File: src/rtl/hazard_stall_ctrl.sv
// hazard_stall_ctrl: RAW interlock, redirect flush and memory-freeze sequencing for a 5-stage pipeline.
module hazard_stall_ctrl #(
    parameter int DEPTH            = 3,
    parameter bit RF_WRITE_THROUGH = 1'b1,
    parameter int FLUSH_CYCLES     = 1,
    parameter int CNT_WIDTH        = 16
) (
    input  logic                 clk,
    input  logic                 rst,
    input  logic                 id_valid,
    input  logic                 rs1_re,
    input  logic [4:0]           rs1_addr,
    input  logic                 rs2_re,
    input  logic [4:0]           rs2_addr,
    input  logic                 rd_we,
    input  logic [4:0]           rd_addr,
    input  logic                 ex_redirect,
    input  logic                 mem_busy,
    output logic                 stall_if,
    output logic                 stall_id,
    output logic                 bubble_ex,
    output logic                 flush_if,
    output logic                 flush_id,
    output logic                 freeze,
    output logic [CNT_WIDTH-1:0] stall_cnt
);
    localparam int CMP = RF_WRITE_THROUGH ? DEPTH - 1 : DEPTH;
    logic [DEPTH-1:0]     sb_v_q, sb_v_d;
    logic [4:0]           sb_a_q [DEPTH];
    logic [4:0]           sb_a_d [DEPTH];
    logic                 redirect_pend_q, redirect_pend_d;
    logic [2:0]           flush_ctr_q, flush_ctr_d;
    logic [CNT_WIDTH-1:0] stall_cnt_q, stall_cnt_d;
    logic                 hit1, hit2, hazard, redirect_eff, flush_active, issue;
    always_comb begin
        hit1 = 1'b0;
        hit2 = 1'b0;
        for (int i = 0; i < CMP; i++) begin
            hit1 = hit1 | (sb_v_q[i] && sb_a_q[i] == rs1_addr);
            hit2 = hit2 | (sb_v_q[i] && sb_a_q[i] == rs2_addr);
        end
        hazard       = id_valid && ((rs1_re && rs1_addr != 5'd0 && hit1) || (rs2_re && rs2_addr != 5'd0 && hit2));
        redirect_eff = (ex_redirect || redirect_pend_q) && !mem_busy;
        flush_active = flush_ctr_q != 3'd0 || redirect_eff;
        issue        = id_valid && !hazard && !flush_active && !mem_busy;
    end
    always_comb begin
        freeze    = !rst && mem_busy;
        stall_if  = !rst && (mem_busy || (!flush_active && hazard));
        stall_id  = stall_if;
        flush_if  = rst || (!mem_busy && flush_active);
        flush_id  = flush_if;
        bubble_ex = rst || (!mem_busy && (flush_active || hazard));
        stall_cnt = stall_cnt_q;
    end
    // A frozen memory stage holds everything except a redirect, which is parked until the freeze lifts.
    always_comb begin
        sb_v_d          = sb_v_q;
        sb_a_d          = sb_a_q;
        redirect_pend_d = redirect_pend_q | ex_redirect;
        flush_ctr_d     = flush_ctr_q;
        stall_cnt_d     = stall_cnt_q;
        if (!mem_busy) begin
            sb_v_d          = DEPTH'({sb_v_q, issue && rd_we && rd_addr != 5'd0});
            sb_a_d[0]       = rd_addr;
            for (int i = 1; i < DEPTH; i++) sb_a_d[i] = sb_a_q[i-1];
            redirect_pend_d = 1'b0;
            flush_ctr_d     = redirect_eff ? 3'(FLUSH_CYCLES - 1) : flush_ctr_q - {2'b0, flush_ctr_q != 3'd0};
            stall_cnt_d     = (!flush_active && hazard && stall_cnt_q != '1) ? stall_cnt_q + 1'b1 : stall_cnt_q;
        end
    end
    always_ff @(posedge clk) begin
        sb_a_q <= sb_a_d;
        if (rst) begin
            sb_v_q          <= '0;
            redirect_pend_q <= 1'b0;
            flush_ctr_q     <= 3'd0;
            stall_cnt_q     <= '0;
        end else begin
            sb_v_q          <= sb_v_d;
            redirect_pend_q <= redirect_pend_d;
            flush_ctr_q     <= flush_ctr_d;
            stall_cnt_q     <= stall_cnt_d;
        end
    end
endmodule

File: config.mk
export PLATFORM = asap7
export DESIGN_NAME = hazard_stall_ctrl
export DESIGN_NICKNAME = d
export VERILOG_FILES = /design/src/rtl/hazard_stall_ctrl.sv
export SDC_FILE = /design/constraint.sdc
export NUM_CORES = 1
export LEC_CHECK = 0
export BUFFER_PORTS_ARGS = -buffer_cell BUFx3_ASAP7_75t_R
export CAP_MARGIN = 0
export CORE_MARGIN = 1.5
export CORE_UTILIZATION = 40
export CORNER = WC
export CTS_CLUSTER_DIAMETER = 30
export DETAILED_ROUTE_END_ITERATION = 12
export GPL_ROUTABILITY_DRIVEN = 0
export GPL_TIMING_DRIVEN = 0
export PLACE_DENSITY = 0.68
export SLEW_MARGIN = 20
export SYNTH_ARGS = -nofsm -noshare
export SYNTH_HDL_FRONTEND = slang
export SYNTH_SLANG_ARGS = --single-unit
File: constraint.sdc
# times in ps, capacitances in fF
create_clock -name clk -period 620 [get_ports clk]
set_input_delay 31 -clock clk [delete_from_list [all_inputs] [get_ports clk]]
set_output_delay 31 -clock clk [all_outputs]
set_load 0.5 [all_outputs]
## Word-level counts from Yosys, hierarchy flattened

Index checks and enable logic that the tools add are counted.

- Register bits after elaboration: 32
- Bits in latches: 0
- Bits in writable memories: 0
- Bits in read-only memories: 0
- Input bits: 23
- Output and inout bits: 22
- Word-level logic and storage cells: 56
- Memories kept: 0

- $add $sub $neg: 2
- $mul: 0
- Divide/modulo/power cells: 0
- $lt $le $gt $ge: 0
- Equality and inequality tests: 5
- Shifts and indexed selects: 0
- Mux-type cells: 1
- Bitwise operators: 4
- Reduce and logical (&&, ||, !) cells: 38

Operators by type and width:

| kind | number |
|---|---|
| $logic_and 1x1->1 | 21 |
| $eq 5x5->1 | 4 |
| $add 16x1->16 const B | 1 |
| $ne 16x16->1 const B | 1 |
| $reduce_bool 5->1 | 3 |
| $logic_or 1x1->1 | 7 |
| $logic_not 1->1 | 4 |
| $mux 3 | 1 |
| $or 1x1->1 | 3 |
| $reduce_bool 3->1 | 1 |
| $sub 3x1->3 | 1 |
| $reduce_and 2->1 | 1 |
| $reduce_or 2->1 | 1 |
| $not 1->1 | 1 |

## Logic depth before layout (Yosys ltp)

Gate-level depths: netlist of run 1.

- Depth after elaboration: 12
- Mapped depth: 9
- Mapped depth without buffers: 7

## Least setup slack after synthesis of run 1

OpenSTA, ideal clock, no wires.

- Path kind: flip-flop to flip-flop
- Start point: reg stall_cnt_q[0], in the netlist stall_cnt[0]
- End point: reg stall_cnt_q[8], in the netlist stall_cnt[8]
- Library setup time: 7.9 ps
- Arrival time: 480.1 ps
- Required time: 612.1 ps
- Setup slack: 131.9 ps
- Cell stages (with the launch flop): 10
- Path buffers: 2
- Period minus slack after synthesis: 488.1 ps
- Cell sequence: DFFHQNx1 > OR4x2 > OR3x2 > OR3x1 > NOR2x2 > BUFx6f > OR3x2 > OAI21x1 > OA211x2 > BUFx6f

- Word-level cells in the longest chain between the ends: 3
- Elaborated cells on any way between the ends: 4
- Those cells by class: 1 x add/sub; 1 x eq/ne; 2 x reduce/logical

RTL lines:

| element | line | RTL |
|---|---|---|
| start: declaration | 33 | `logic [CNT_WIDTH-1:0] stall_cnt_q, stall_cnt_d;` |
| start signal: assignment | 83 | `stall_cnt_q <= stall_cnt_d;` |
| parallel branches: the longest is 3 deep, another holds $add 16x1->16 | -- |  |

Parallel ways; which one is timed is not known.
A chain may end at the register's enable or synchronous reset.

## Worst setup path after layout of run 1

- Start point: reg sb_a_q[13] (netlist bit)
- End point: out stall_if

- Word-level cells in the longest chain between the ends: 9
- Elaborated cells on any way between the ends: 13
- Those cells by class: 2 x eq/ne; 2 x bitwise; 9 x reduce/logical

RTL lines:

| element | line | RTL |
|---|---|---|
| start: declaration | 29 | `logic [4:0] sb_a_q [DEPTH];` |
| start signal: assignment | 73 | `sb_a_q <= sb_a_d;` |
| $eq 5x5->1, on equally long branches | 39, 40 |  |
| $logic_and 1x1->1, on equally long branches | 39, 40 |  |
| $or 1x1->1, on equally long branches | 39, 40 |  |
| $logic_and 1x1->1 | 42 | `hazard = id_valid && ((rs1_re && rs1_addr != 5'd0 && hit1) \|\| (rs2_re && rs2_addr != 5'd0 && hit2));` |
| $logic_or 1x1->1 * | 42 |  |
| $logic_and 1x1->1 * | 42 |  |
| $logic_and 1x1->1 * | 49 | `stall_if = !rst && (mem_busy \|\| (!flush_active && hazard));` |
| $logic_or 1x1->1 * | 49 |  |
| $logic_and 1x1->1 * | 49 |  |
| end: declaration | 19 | `output logic stall_if,` |

Mark *: on every way between the ends. The rest lies on a longest branch, timed or not.

==> results_dict.tcl, run 1 <==
set metrics [dict create \
    clk_path_buf_depth 2 \
    syn_nets 267 \
    hold_path.class "in -> reg" \
    via_per_inst 6.391 \
    swShare 0.2632 \
    core_area_um2 71.86 \
    yosys_warnings 1 \
    hold_path_end "redirect_pend_q" \
    groute.usage.overall 0.05701 \
    dp_hpwl_um 493.5 \
    min_period_over_period 0.9091 \
    r2r-start "stall_cnt[0]" \
    synth_area_um2 29.73 \
    fin_nets 328 \
    io_pins 45 \
    grt_pass1_vias 2257 \
    cp-start-kind "flop" \
    synthCells 244 \
    dp_cells 350 \
    clk_pin_slew_ps 45 \
    leakagePower_nw 485.4 \
    fill_cells 402 \
    drv_cap 0 \
    vias 2352 \
    postCtsSetupRepairBufs 0 \
    pre_cts_slack_ps 102.1 \
    die_y_um 11.62 \
    setup_ws_ps 56.37 \
    rr_endpoint "stall_cnt[8]" \
    synth_top_area_share 0.3139 \
    grt-ovfl-total 0 \
    status "finished, final reports clean" \
    grt_pass1_wl_mm 1.018 \
    worstSkewPairLatency_ps 80 \
    drc 0 \
    cts_sinks 32 \
    finalHoldViolCount 0 \
    worstMarginPinSlew_ps 97.87 \
    postPlaceCellArea_um2 35.39 \
    cts_tree "done" \
    fin_tns_setup_ps 0 \
    port_buffers 44 \
    ys_types 36 \
    top_layer_used "M5" \
    ys_seq_area_frac 0.3139 \
    syn_area_per_cell_um2 0.1218 \
    dr_wl_m4_um 57 \
    p_comb_frac 0.197 \
    die_area_um2 135.0 \
    initial_core_util 0.4137 \
    min_path_cells 4 \
    crit_arrival_ps 533 \
    r2r_slack_ps 91 \
    ctsHtreeMaxLevel 2 \
    setup_viol 0 \
    synthTopCellsByArea "DFFHQNx1, OA21x2, XOR2x2" \
    vdd_drop_max_mv 0.7005 \
    total_power_uw 103.0 \
    post-route-min-period_ps 563.6 \
    synth_seq_cells 32 \
    drtIter0Drc 42 \
    critPathLaunch "sb_a_q[13]" \
    skew_ps 9.747 \
    critPathKind "reg -> out" \
    slew_viol_final 0 \
    ant_nets 0 \
    wl_m3_um 276 \
    slew_headroom 0.6942 \
    cp.required_ps 589 \
    antenna_cells 0 \
    drt-total-wl_um 637 \
    multiInputGateArea_um2 17.42 \
    rsz0062_at_grt "no" \
    fmax_mhz 1774 \
    async_flop_share 0 \
    timing.hold.ws_ps 7.664 \
    die_width_um 11.62 \
    power_density_nw_per_um2 2798 \
    synthFlopType "DFFHQNx1" \
    seqPwrFrac 0.505 \
    area_growth_pct 23.88 \
    final_core_util 0.5125 \
    drt-m2-wl_um 260 \
    r2r_cells 9 \
    grt_max_degree 11 \
    cts_buffers 5 \
    cts_root_buf "BUFx2" \
    ff_latch_area_um2 9.331 \
    drive_gt1_frac 0.4641 \
    hp-start "ex_redirect" \
    dr.pass1.iters 4 \
    path_max_fanout 4 \
    synth.largest_area_cell "DFFHQNx1" \
    p_int_uw 75.44 \
    synth_commonest_cells "DFFHQNx1, INVx1, NAND2x1" \
    power.switching_uw 27.12 \
    final_cells 368 \
    final_area_um2 36.83 \
    avgRoutedWirePerCell_um 1.731 \
    clock_power_share 0.298 \
    num_rows 31 \
    worstSetupEndpointType "output pin" \
]
-- cells by family after synthesis --
group	synth area share
simple gates	0.3139
compound gates	0.2021
buf+inv	0.1000
flops	0.3139
xor+xnor	0.07013
-- cell type report --
cell class                 instances  area share
buffer                            17     0.04276
clock buffer                       7     0.01742
clock inverter                     1    0.001979
multi-input combinational        163      0.4731
inverter                          32     0.03800
sequential                        32      0.2534
tap                               62     0.04909
timing repair buffer              54      0.1243
-- worst max-delay path by stage --
stage / slack [ps] / endpoint / cells after the start
finish: 56 / stall_if / 9
global route: 35 / stall_if / 9
CTS: 56 / stall_if / 9
detailed placement: 102 / stall_cnt[8] / 9
global placement: 103 / stall_cnt[8] / 9
floorplan: 132 / stall_cnt[8] / 9
-- cell usage in the layout, fill, tap and decap left out, types with 3 or more instances in the layout --
| cell | synthesis | final |
|---|---|---|
| AND2x2 | 11 | 11 |
| AND3x1 | 8 | 8 |
| AND4x1 | 4 | 4 |
| AND5x1 | 3 | 3 |
| AO21x1 | 8 | 8 |
| AO32x1 | 3 | 3 |
| AOI21x1 | 4 | 4 |
| BUFx2 | 12 | 28 |
| BUFx3 | 0 | 44 |
| DFFHQNx1 | 32 | 32 |
| INVx1 | 32 | 32 |
| NAND2x1 | 19 | 19 |
| NOR2x1 | 12 | 12 |
| OA211x2 | 3 | 3 |
| OA21x2 | 18 | 18 |
| OAI21x1 | 13 | 13 |
| OR3x1 | 8 | 8 |
| OR4x1 | 13 | 13 |
| OR4x2 | 6 | 6 |
| XOR2x2 | 11 | 11 |
-- critical path, stage by stage, from the launching register on --
cell and delay [ps]:
DFFHQNx1 111, XOR2x2 55, AND4x1 26, AO32x1 52, NAND3x1 41, NAND2x1 32, AO32x1 53, BUFx2 32
BUFx2 28, BUFx3 25
-- what timing repair did --
item                      4_1_cts  5_1_grt
resized for setup               0        0
hold buffers                    5        5
hold endpoints to repair        5        5
-- layer usage --
layer	up-vias	GRT usage
M3	142	0.1007
M1	962	-
M6	0	0
M4	39	0.02175
M2	1209	0.1296
M5	0	0.02850
M7	-	0
-- flip-flops by register name, indices dropped and copies added, names as in the netlist --
register / flops
sb_v_q: 2
flush_ctr_q: 3
sb_a_q: 10
stall_cnt: 16
redirect_pend_q: 1
-- power groups by stage --
| stage | sequential [mW] | clock (mW) | combinational, mW |
|---|---|---|---|
| 2_1_floorplan | 0.0536 | 0 | 0.0137 |
| 3_3_place_gp | 0.0540 | 0 | 0.0193 |
| 3_5_place_dp | 0.0540 | 0 | 0.0194 |
| 5_1_grt | 0.0522 | 0.0327 | 0.0212 |
| 4_1_cts | 0.0520 | 0.0310 | 0.0199 |
| 6_report | 0.0520 | 0.0307 | 0.0203 |
(Power assumes the default switching activity.)
==> run 2, diff against run 1 <==
--- a/config.mk
+++ b/config.mk
@@ -5,7 +5,7 @@
 export SDC_FILE = /design/constraint.sdc
 export NUM_CORES = 1
 export LEC_CHECK = 0
-export BUFFER_PORTS_ARGS = -buffer_cell BUFx3_ASAP7_75t_R
+export BUFFER_PORTS_ARGS = -buffer_cell BUFx2_ASAP7_75t_R
 export CAP_MARGIN = 0
 export CORE_MARGIN = 1.5
 export CORE_UTILIZATION = 40
@@ -15,7 +15,6 @@
 export GPL_ROUTABILITY_DRIVEN = 0
 export GPL_TIMING_DRIVEN = 0
 export PLACE_DENSITY = 0.68
-export SLEW_MARGIN = 20
 export SYNTH_ARGS = -nofsm -noshare
 export SYNTH_HDL_FRONTEND = slang
 export SYNTH_SLANG_ARGS = --single-unit
==> constraint.sdc (replaced) <==
# times in ps, capacitances in fF
create_clock -name clk -period 630 [get_ports clk]
set_input_delay 31.5 -clock clk [delete_from_list [all_inputs] [get_ports clk]]
set_output_delay 31.5 -clock clk [all_outputs]
set_load 0.5 [all_outputs]
==> results_dict.tcl, run 2 (synthesis results as in run 1) <==
set metrics [dict create \
    path_common_cell "BUFx2" \
    p_int_uw 70.80 \
    cts_tree "done" \
    pre_cts_slack_ps 113.2 \
    setup_viol 0 \
    leakagePower_nw 446.6 \
    grt_max_degree 11 \
    via_per_inst 6.287 \
    avgRoutedWirePerCell_um 1.686 \
    power.switching_uw 24.61 \
    grt_pass1_vias 2201 \
    critPathTopFamily "flip-flops" \
    min_path_cells 4 \
    drv_cap 0 \
    worstSetupEndpointType "output pin" \
    status "finished, final reports clean" \
    cp-start-kind "flop" \
    port_buffers 44 \
    final_cell_mix "BUFx2, INVx1, DFFHQNx1, NAND2x1, OA21x2" \
    ctsHtreeMaxLevel 2 \
    setup_ws_ps 74.04 \
    seqPwrFrac 0.534 \
    drive_gt1_frac 0.4551 \
    p_comb_frac 0.194 \
    hold_path_end "redirect_pend_q" \
    initial_core_util 0.4137 \
    postPlaceCellArea_um2 34.74 \
    rsz0062_at_grt "no" \
    r2r_slack_ps 100 \
    num_rows 31 \
    final_cells 363 \
    timing.hold.ws_ps 11.19 \
    swShare 0.2567 \
    hp-start "ex_redirect" \
    vias 2282 \
    vdd_drop_max_mv 0.9573 \
    power_density_nw_per_um2 2682 \
    postCtsSetupRepairBufs 0 \
    final_area_um2 35.74 \
    cp_cell_sequence "XOR2x2, AND4x1, AO32x1, NAND3x1, NAND2x1, AO32x1, BUFx2, BUFx2, BUFx2" \
    rr_endpoint "stall_cnt[8]" \
    fill_cells 438 \
    groute.usage.overall 0.05528 \
    critPathBufInv 3 \
    ff_latch_area_um2 9.331 \
    slew_viol_final 0 \
    final_core_util 0.4973 \
    clk_path_buf_depth 2 \
    worstMarginPinSlew_ps 97.43 \
    critPathSlowestCell "DFFHQNx1" \
    worstSkewPairLatency_ps 76 \
    skew_ps 8.492 \
    wl_m3_um 256 \
    core_area_um2 71.86 \
    fin_tns_setup_ps 0 \
    die_y_um 11.62 \
    die_width_um 11.62 \
    fin_nets 323 \
    path_max_fanout 4 \
    cp.required_ps 599 \
    drtIter0Drc 29 \
    r2r-start "stall_cnt[0]" \
    drc 0 \
    post-route-min-period_ps 556.0 \
    finalHoldViolCount 0 \
    largest_reg_flops 16 \
    grt_pass1_wl_um 980 \
    layout_commonest_cell "BUFx2" \
    fmax_mhz 1799 \
    grt-ovfl-total 0 \
    cts_buffers 5 \
    clk_pin_slew_ps 44 \
    multiInputGateArea_um2 17.42 \
    slowest_delay_ps 109 \
    io_pins 45 \
    slew_headroom 0.6955 \
    critPathKind "reg -> out" \
    clock_power_share 0.271 \
    die_area_um2 135.0 \
    drt-m2-wl_um 262 \
    antenna_cells 0 \
    r2r_cells 9 \
    hold_path.class "in -> reg" \
    dr_wl_m4_um 46 \
    crit_arrival_ps 524 \
    ant_nets 0 \
    dp_hpwl_um 495.8 \
    cts_root_buf "BUFx2" \
    cp.depth 9 \
    drt-total-wl_um 612 \
    total_power_uw 95.85 \
    area_growth_pct 20.20 \
    min_period_over_period 0.8825 \
    dp_cells 350 \
    cts_sinks 32 \
    dr.pass1.iters 4 \
]
==> run 2: worst max-delay path by stage <==
stage	start	end	slack, ps
after floorplan	stall_cnt[0]	stall_cnt[8]	142
after global placement	stall_cnt[0]	stall_cnt[8]	114
after detailed placement	stall_cnt[0]	stall_cnt[8]	113
after CTS	sb_a_q[13]	stall_if	67
after global routing	sb_a_q[13]	stall_if	54
final	sb_a_q[13]	stall_if	74
==> run 2: worst min-delay path, stage by stage <==
cell	delay, ps
BUFx2	23
INVx1	13
NAND2x1	14
AND2x2	29
==> run 2: layout make-up <==
class                      instances  area share
sequential                        32      0.2611
multi-input combinational        163      0.4876
inverter                          32     0.03917
timing repair buffer              49     0.09996
buffer                            17     0.04406
clock buffer                       8     0.01754
tap                               62     0.05059
==> run 2: routing by layer <==
metal	part of all wire	up-vias	global-route usage
M4	0.075	38	0.01851
M7	0	-	0
M2	0.43	1177	0.1264
M5	0.075	0	0.02820
M1	-	952	-
M6	0	0	0
M3	0.42	115	0.09847
==> run 2: power by group through the flow <==
stage                     Combinational [mW]  Sequential, mW  Clock (mW)
after detailed placement              0.0182          0.0532           0
final                                 0.0186          0.0512      0.0260
after global placement                0.0181          0.0532           0
after global routing                  0.0196          0.0514      0.0280
after floorplan                       0.0135          0.0528           0
after CTS                             0.0187          0.0512      0.0267
==> run 2: what timing repair did <==
item,CTS,global route
gates resized for setup,0,0
hold buffers,5,0
endpoints found under the hold margin,5,0
==> run 3, diff against run 2 <==
--- a/config.mk
+++ b/config.mk
@@ -7,6 +7,7 @@
 export LEC_CHECK = 0
 export BUFFER_PORTS_ARGS = -buffer_cell BUFx2_ASAP7_75t_R
 export CAP_MARGIN = 0
+export CORE_ASPECT_RATIO = 0.9
 export CORE_MARGIN = 1.5
 export CORE_UTILIZATION = 40
 export CORNER = WC
==> results_dict.tcl, run 3 (synthesis results as in run 1) <==
set metrics [dict create \
    via_per_inst 6.460 \
    status "finished, final reports clean" \
    die_y_um 11.18 \
    hold_path.class "in -> reg" \
    leakagePower_nw 461.8 \
    clock_power_share 0.377 \
    grt_pass1_vias 2219 \
    cp-start-kind "flop" \
    worstMarginPinSlew_ps 101.5 \
    ctsHtreeMaxLevel 2 \
    worstSetupEndpointType "output pin" \
    rsz0062_at_grt "no" \
    final_area_um2 36.36 \
    largest_reg_flops 16 \
    grt-ovfl-total 0 \
    drt-total-wl_um 627 \
    dp_hpwl_um 498.7 \
    drv_cap 0 \
    min_period_over_period 0.8926 \
    cp_cell_sequence "XOR2x2, AND4x1, AO32x1, NAND3x1, NAND2x1, AO32x1, BUFx2, BUFx2, BUFx2" \
    ff_latch_area_um2 9.331 \
    cp.required_ps 599 \
    dr.pass1.iters 2 \
    fin_nets 327 \
    cts-resized-gates 0 \
    drtIter0Drc 65 \
    critPathSlowestCell "DFFHQNx1" \
    slew_viol_final 0 \
    die_width_um 12.09 \
    cts_root_buf "BUFx2" \
    crit_arrival_ps 531 \
    swShare 0.2447 \
    critPathBufInv 3 \
    postPlaceCellArea_um2 34.63 \
    seqPwrFrac 0.455 \
    multiInputGateArea_um2 17.42 \
    path_max_fanout 4 \
    fmax_mhz 1778 \
    total_power_uw 112.6 \
    finalHoldViolCount 0 \
    die_area_um2 135.1 \
    p_int_uw 84.55 \
    drc 0 \
    slowest_delay_ps 113 \
    clk_pin_slew_ps 53 \
    post-route-min-period_ps 562.3 \
    avgRoutedWirePerCell_um 1.727 \
    drive_gt1_frac 0.4623 \
    io_pins 45 \
    vias 2345 \
    postCtsSetupRepairBufs 0 \
    critPathKind "reg -> out" \
    cts_sinks 32 \
    antenna_cells 0 \
    grt_pass1_wl_mm 1.009 \
    groute.usage.overall 0.05630 \
    fill_cells 371 \
    cts.hold.buffers_added 5 \
    cts_tree "done" \
    critPathTopFamily "flip-flops" \
    grt_max_degree 12 \
    layout_commonest_cell "BUFx2" \
    area_growth_pct 22.31 \
    ant_nets 0 \
    port_buffers 44 \
    path_common_cell "BUFx2" \
    initial_core_util 0.4185 \
    setup_viol 0 \
    clk_path_buf_depth 2 \
    final_cell_mix "BUFx2, INVx1, DFFHQNx1, NAND2x1, OA21x2" \
    cts_buffers 5 \
    p_comb_frac 0.169 \
    worstSkewPairLatency_ps 78 \
    num_rows 29 \
    skew_ps 7.384 \
    core_area_um2 71.03 \
    vdd_drop_max_mv 1.127 \
    power_density_nw_per_um2 3095 \
    power.switching_uw 27.54 \
    fin_tns_setup_ps 0 \
    slew_headroom 0.6829 \
]
-- run 3: cell types whose count changed in the layout (fill, tap and decap cells not counted) --
| cell | change |
|---|---|
| BUFx4f | -1 |
| INVx3 | +1 |
| BUFx24 | +1 |
| BUFx10 | +1 |
| BUFx2 | +2 |
-- run 3: final cells by class --
| cell class | count | share of cell area |
|---|---|---|
| flip-flops and latches | 32 | 0.2566 |
| plain buffers | 17 | 0.04330 |
| well taps | 58 | 0.04651 |
| inverters | 32 | 0.03849 |
| repair buffers | 53 | 0.1063 |
| clock inverters | 1 | 0.002005 |
| multi-input cells | 163 | 0.4792 |
| clock buffers | 7 | 0.02767 |
-- run 3: routing by layer --
metal  vias up  wire [um]  track usage
M1         960          -            -
M2        1254        269       0.1278
M3          99        276       0.1031
M4          32         44      0.02147
M5           0         37      0.02276
M6           0          0            0
M7           -          0            0
-- run 3: path summary, 6_finish.rpt --
path	startpoint	endpoint	slack [ps]	depth (start not counted)
worst max-delay path	sb_a_q[5]	stall_if	68	9
worst max register to register	stall_cnt[0]	stall_cnt[8]	105	9
worst min register to register	flush_ctr_q[2]	flush_ctr_q[2]	94	2
worst min-delay path	rd_addr[4]	sb_a_q[14]	5	3
-- run 3: through the flow --
step | setup WS (ps) | utilization | std cells | hold slack, ps
final | 67.68 | 0.5119 | 363 | 4.793
after global routing | 46.71 | 0.5119 | 363 | 0.3224
after CTS | 62.50 | 0.5078 | 359 | 0.3057
after detailed placement | 113.9 | 0.4875 | 346 | 70.69
after global placement | 118.0 | 0.4875 | 346 | 70.17
after floorplan | 141.9 | - | 244 | 43.50
-- run 3: power by group through the flow --
| stage | clock network (mW) | registers (mW) | logic (mW) |
|---|---|---|---|
| detailed placement | 0 | 0.0532 | 0.0182 |
| finish | 0.0424 | 0.0512 | 0.0190 |
| global route | 0.0443 | 0.0514 | 0.0199 |
| CTS | 0.0429 | 0.0512 | 0.0187 |
| floorplan | 0 | 0.0528 | 0.0135 |
| global placement | 0 | 0.0532 | 0.0181 |
-- run 3: worst min-delay path, cell delays in order --
cell	delay, ps
BUFx2	23
BUFx2	28
AO21x1	29
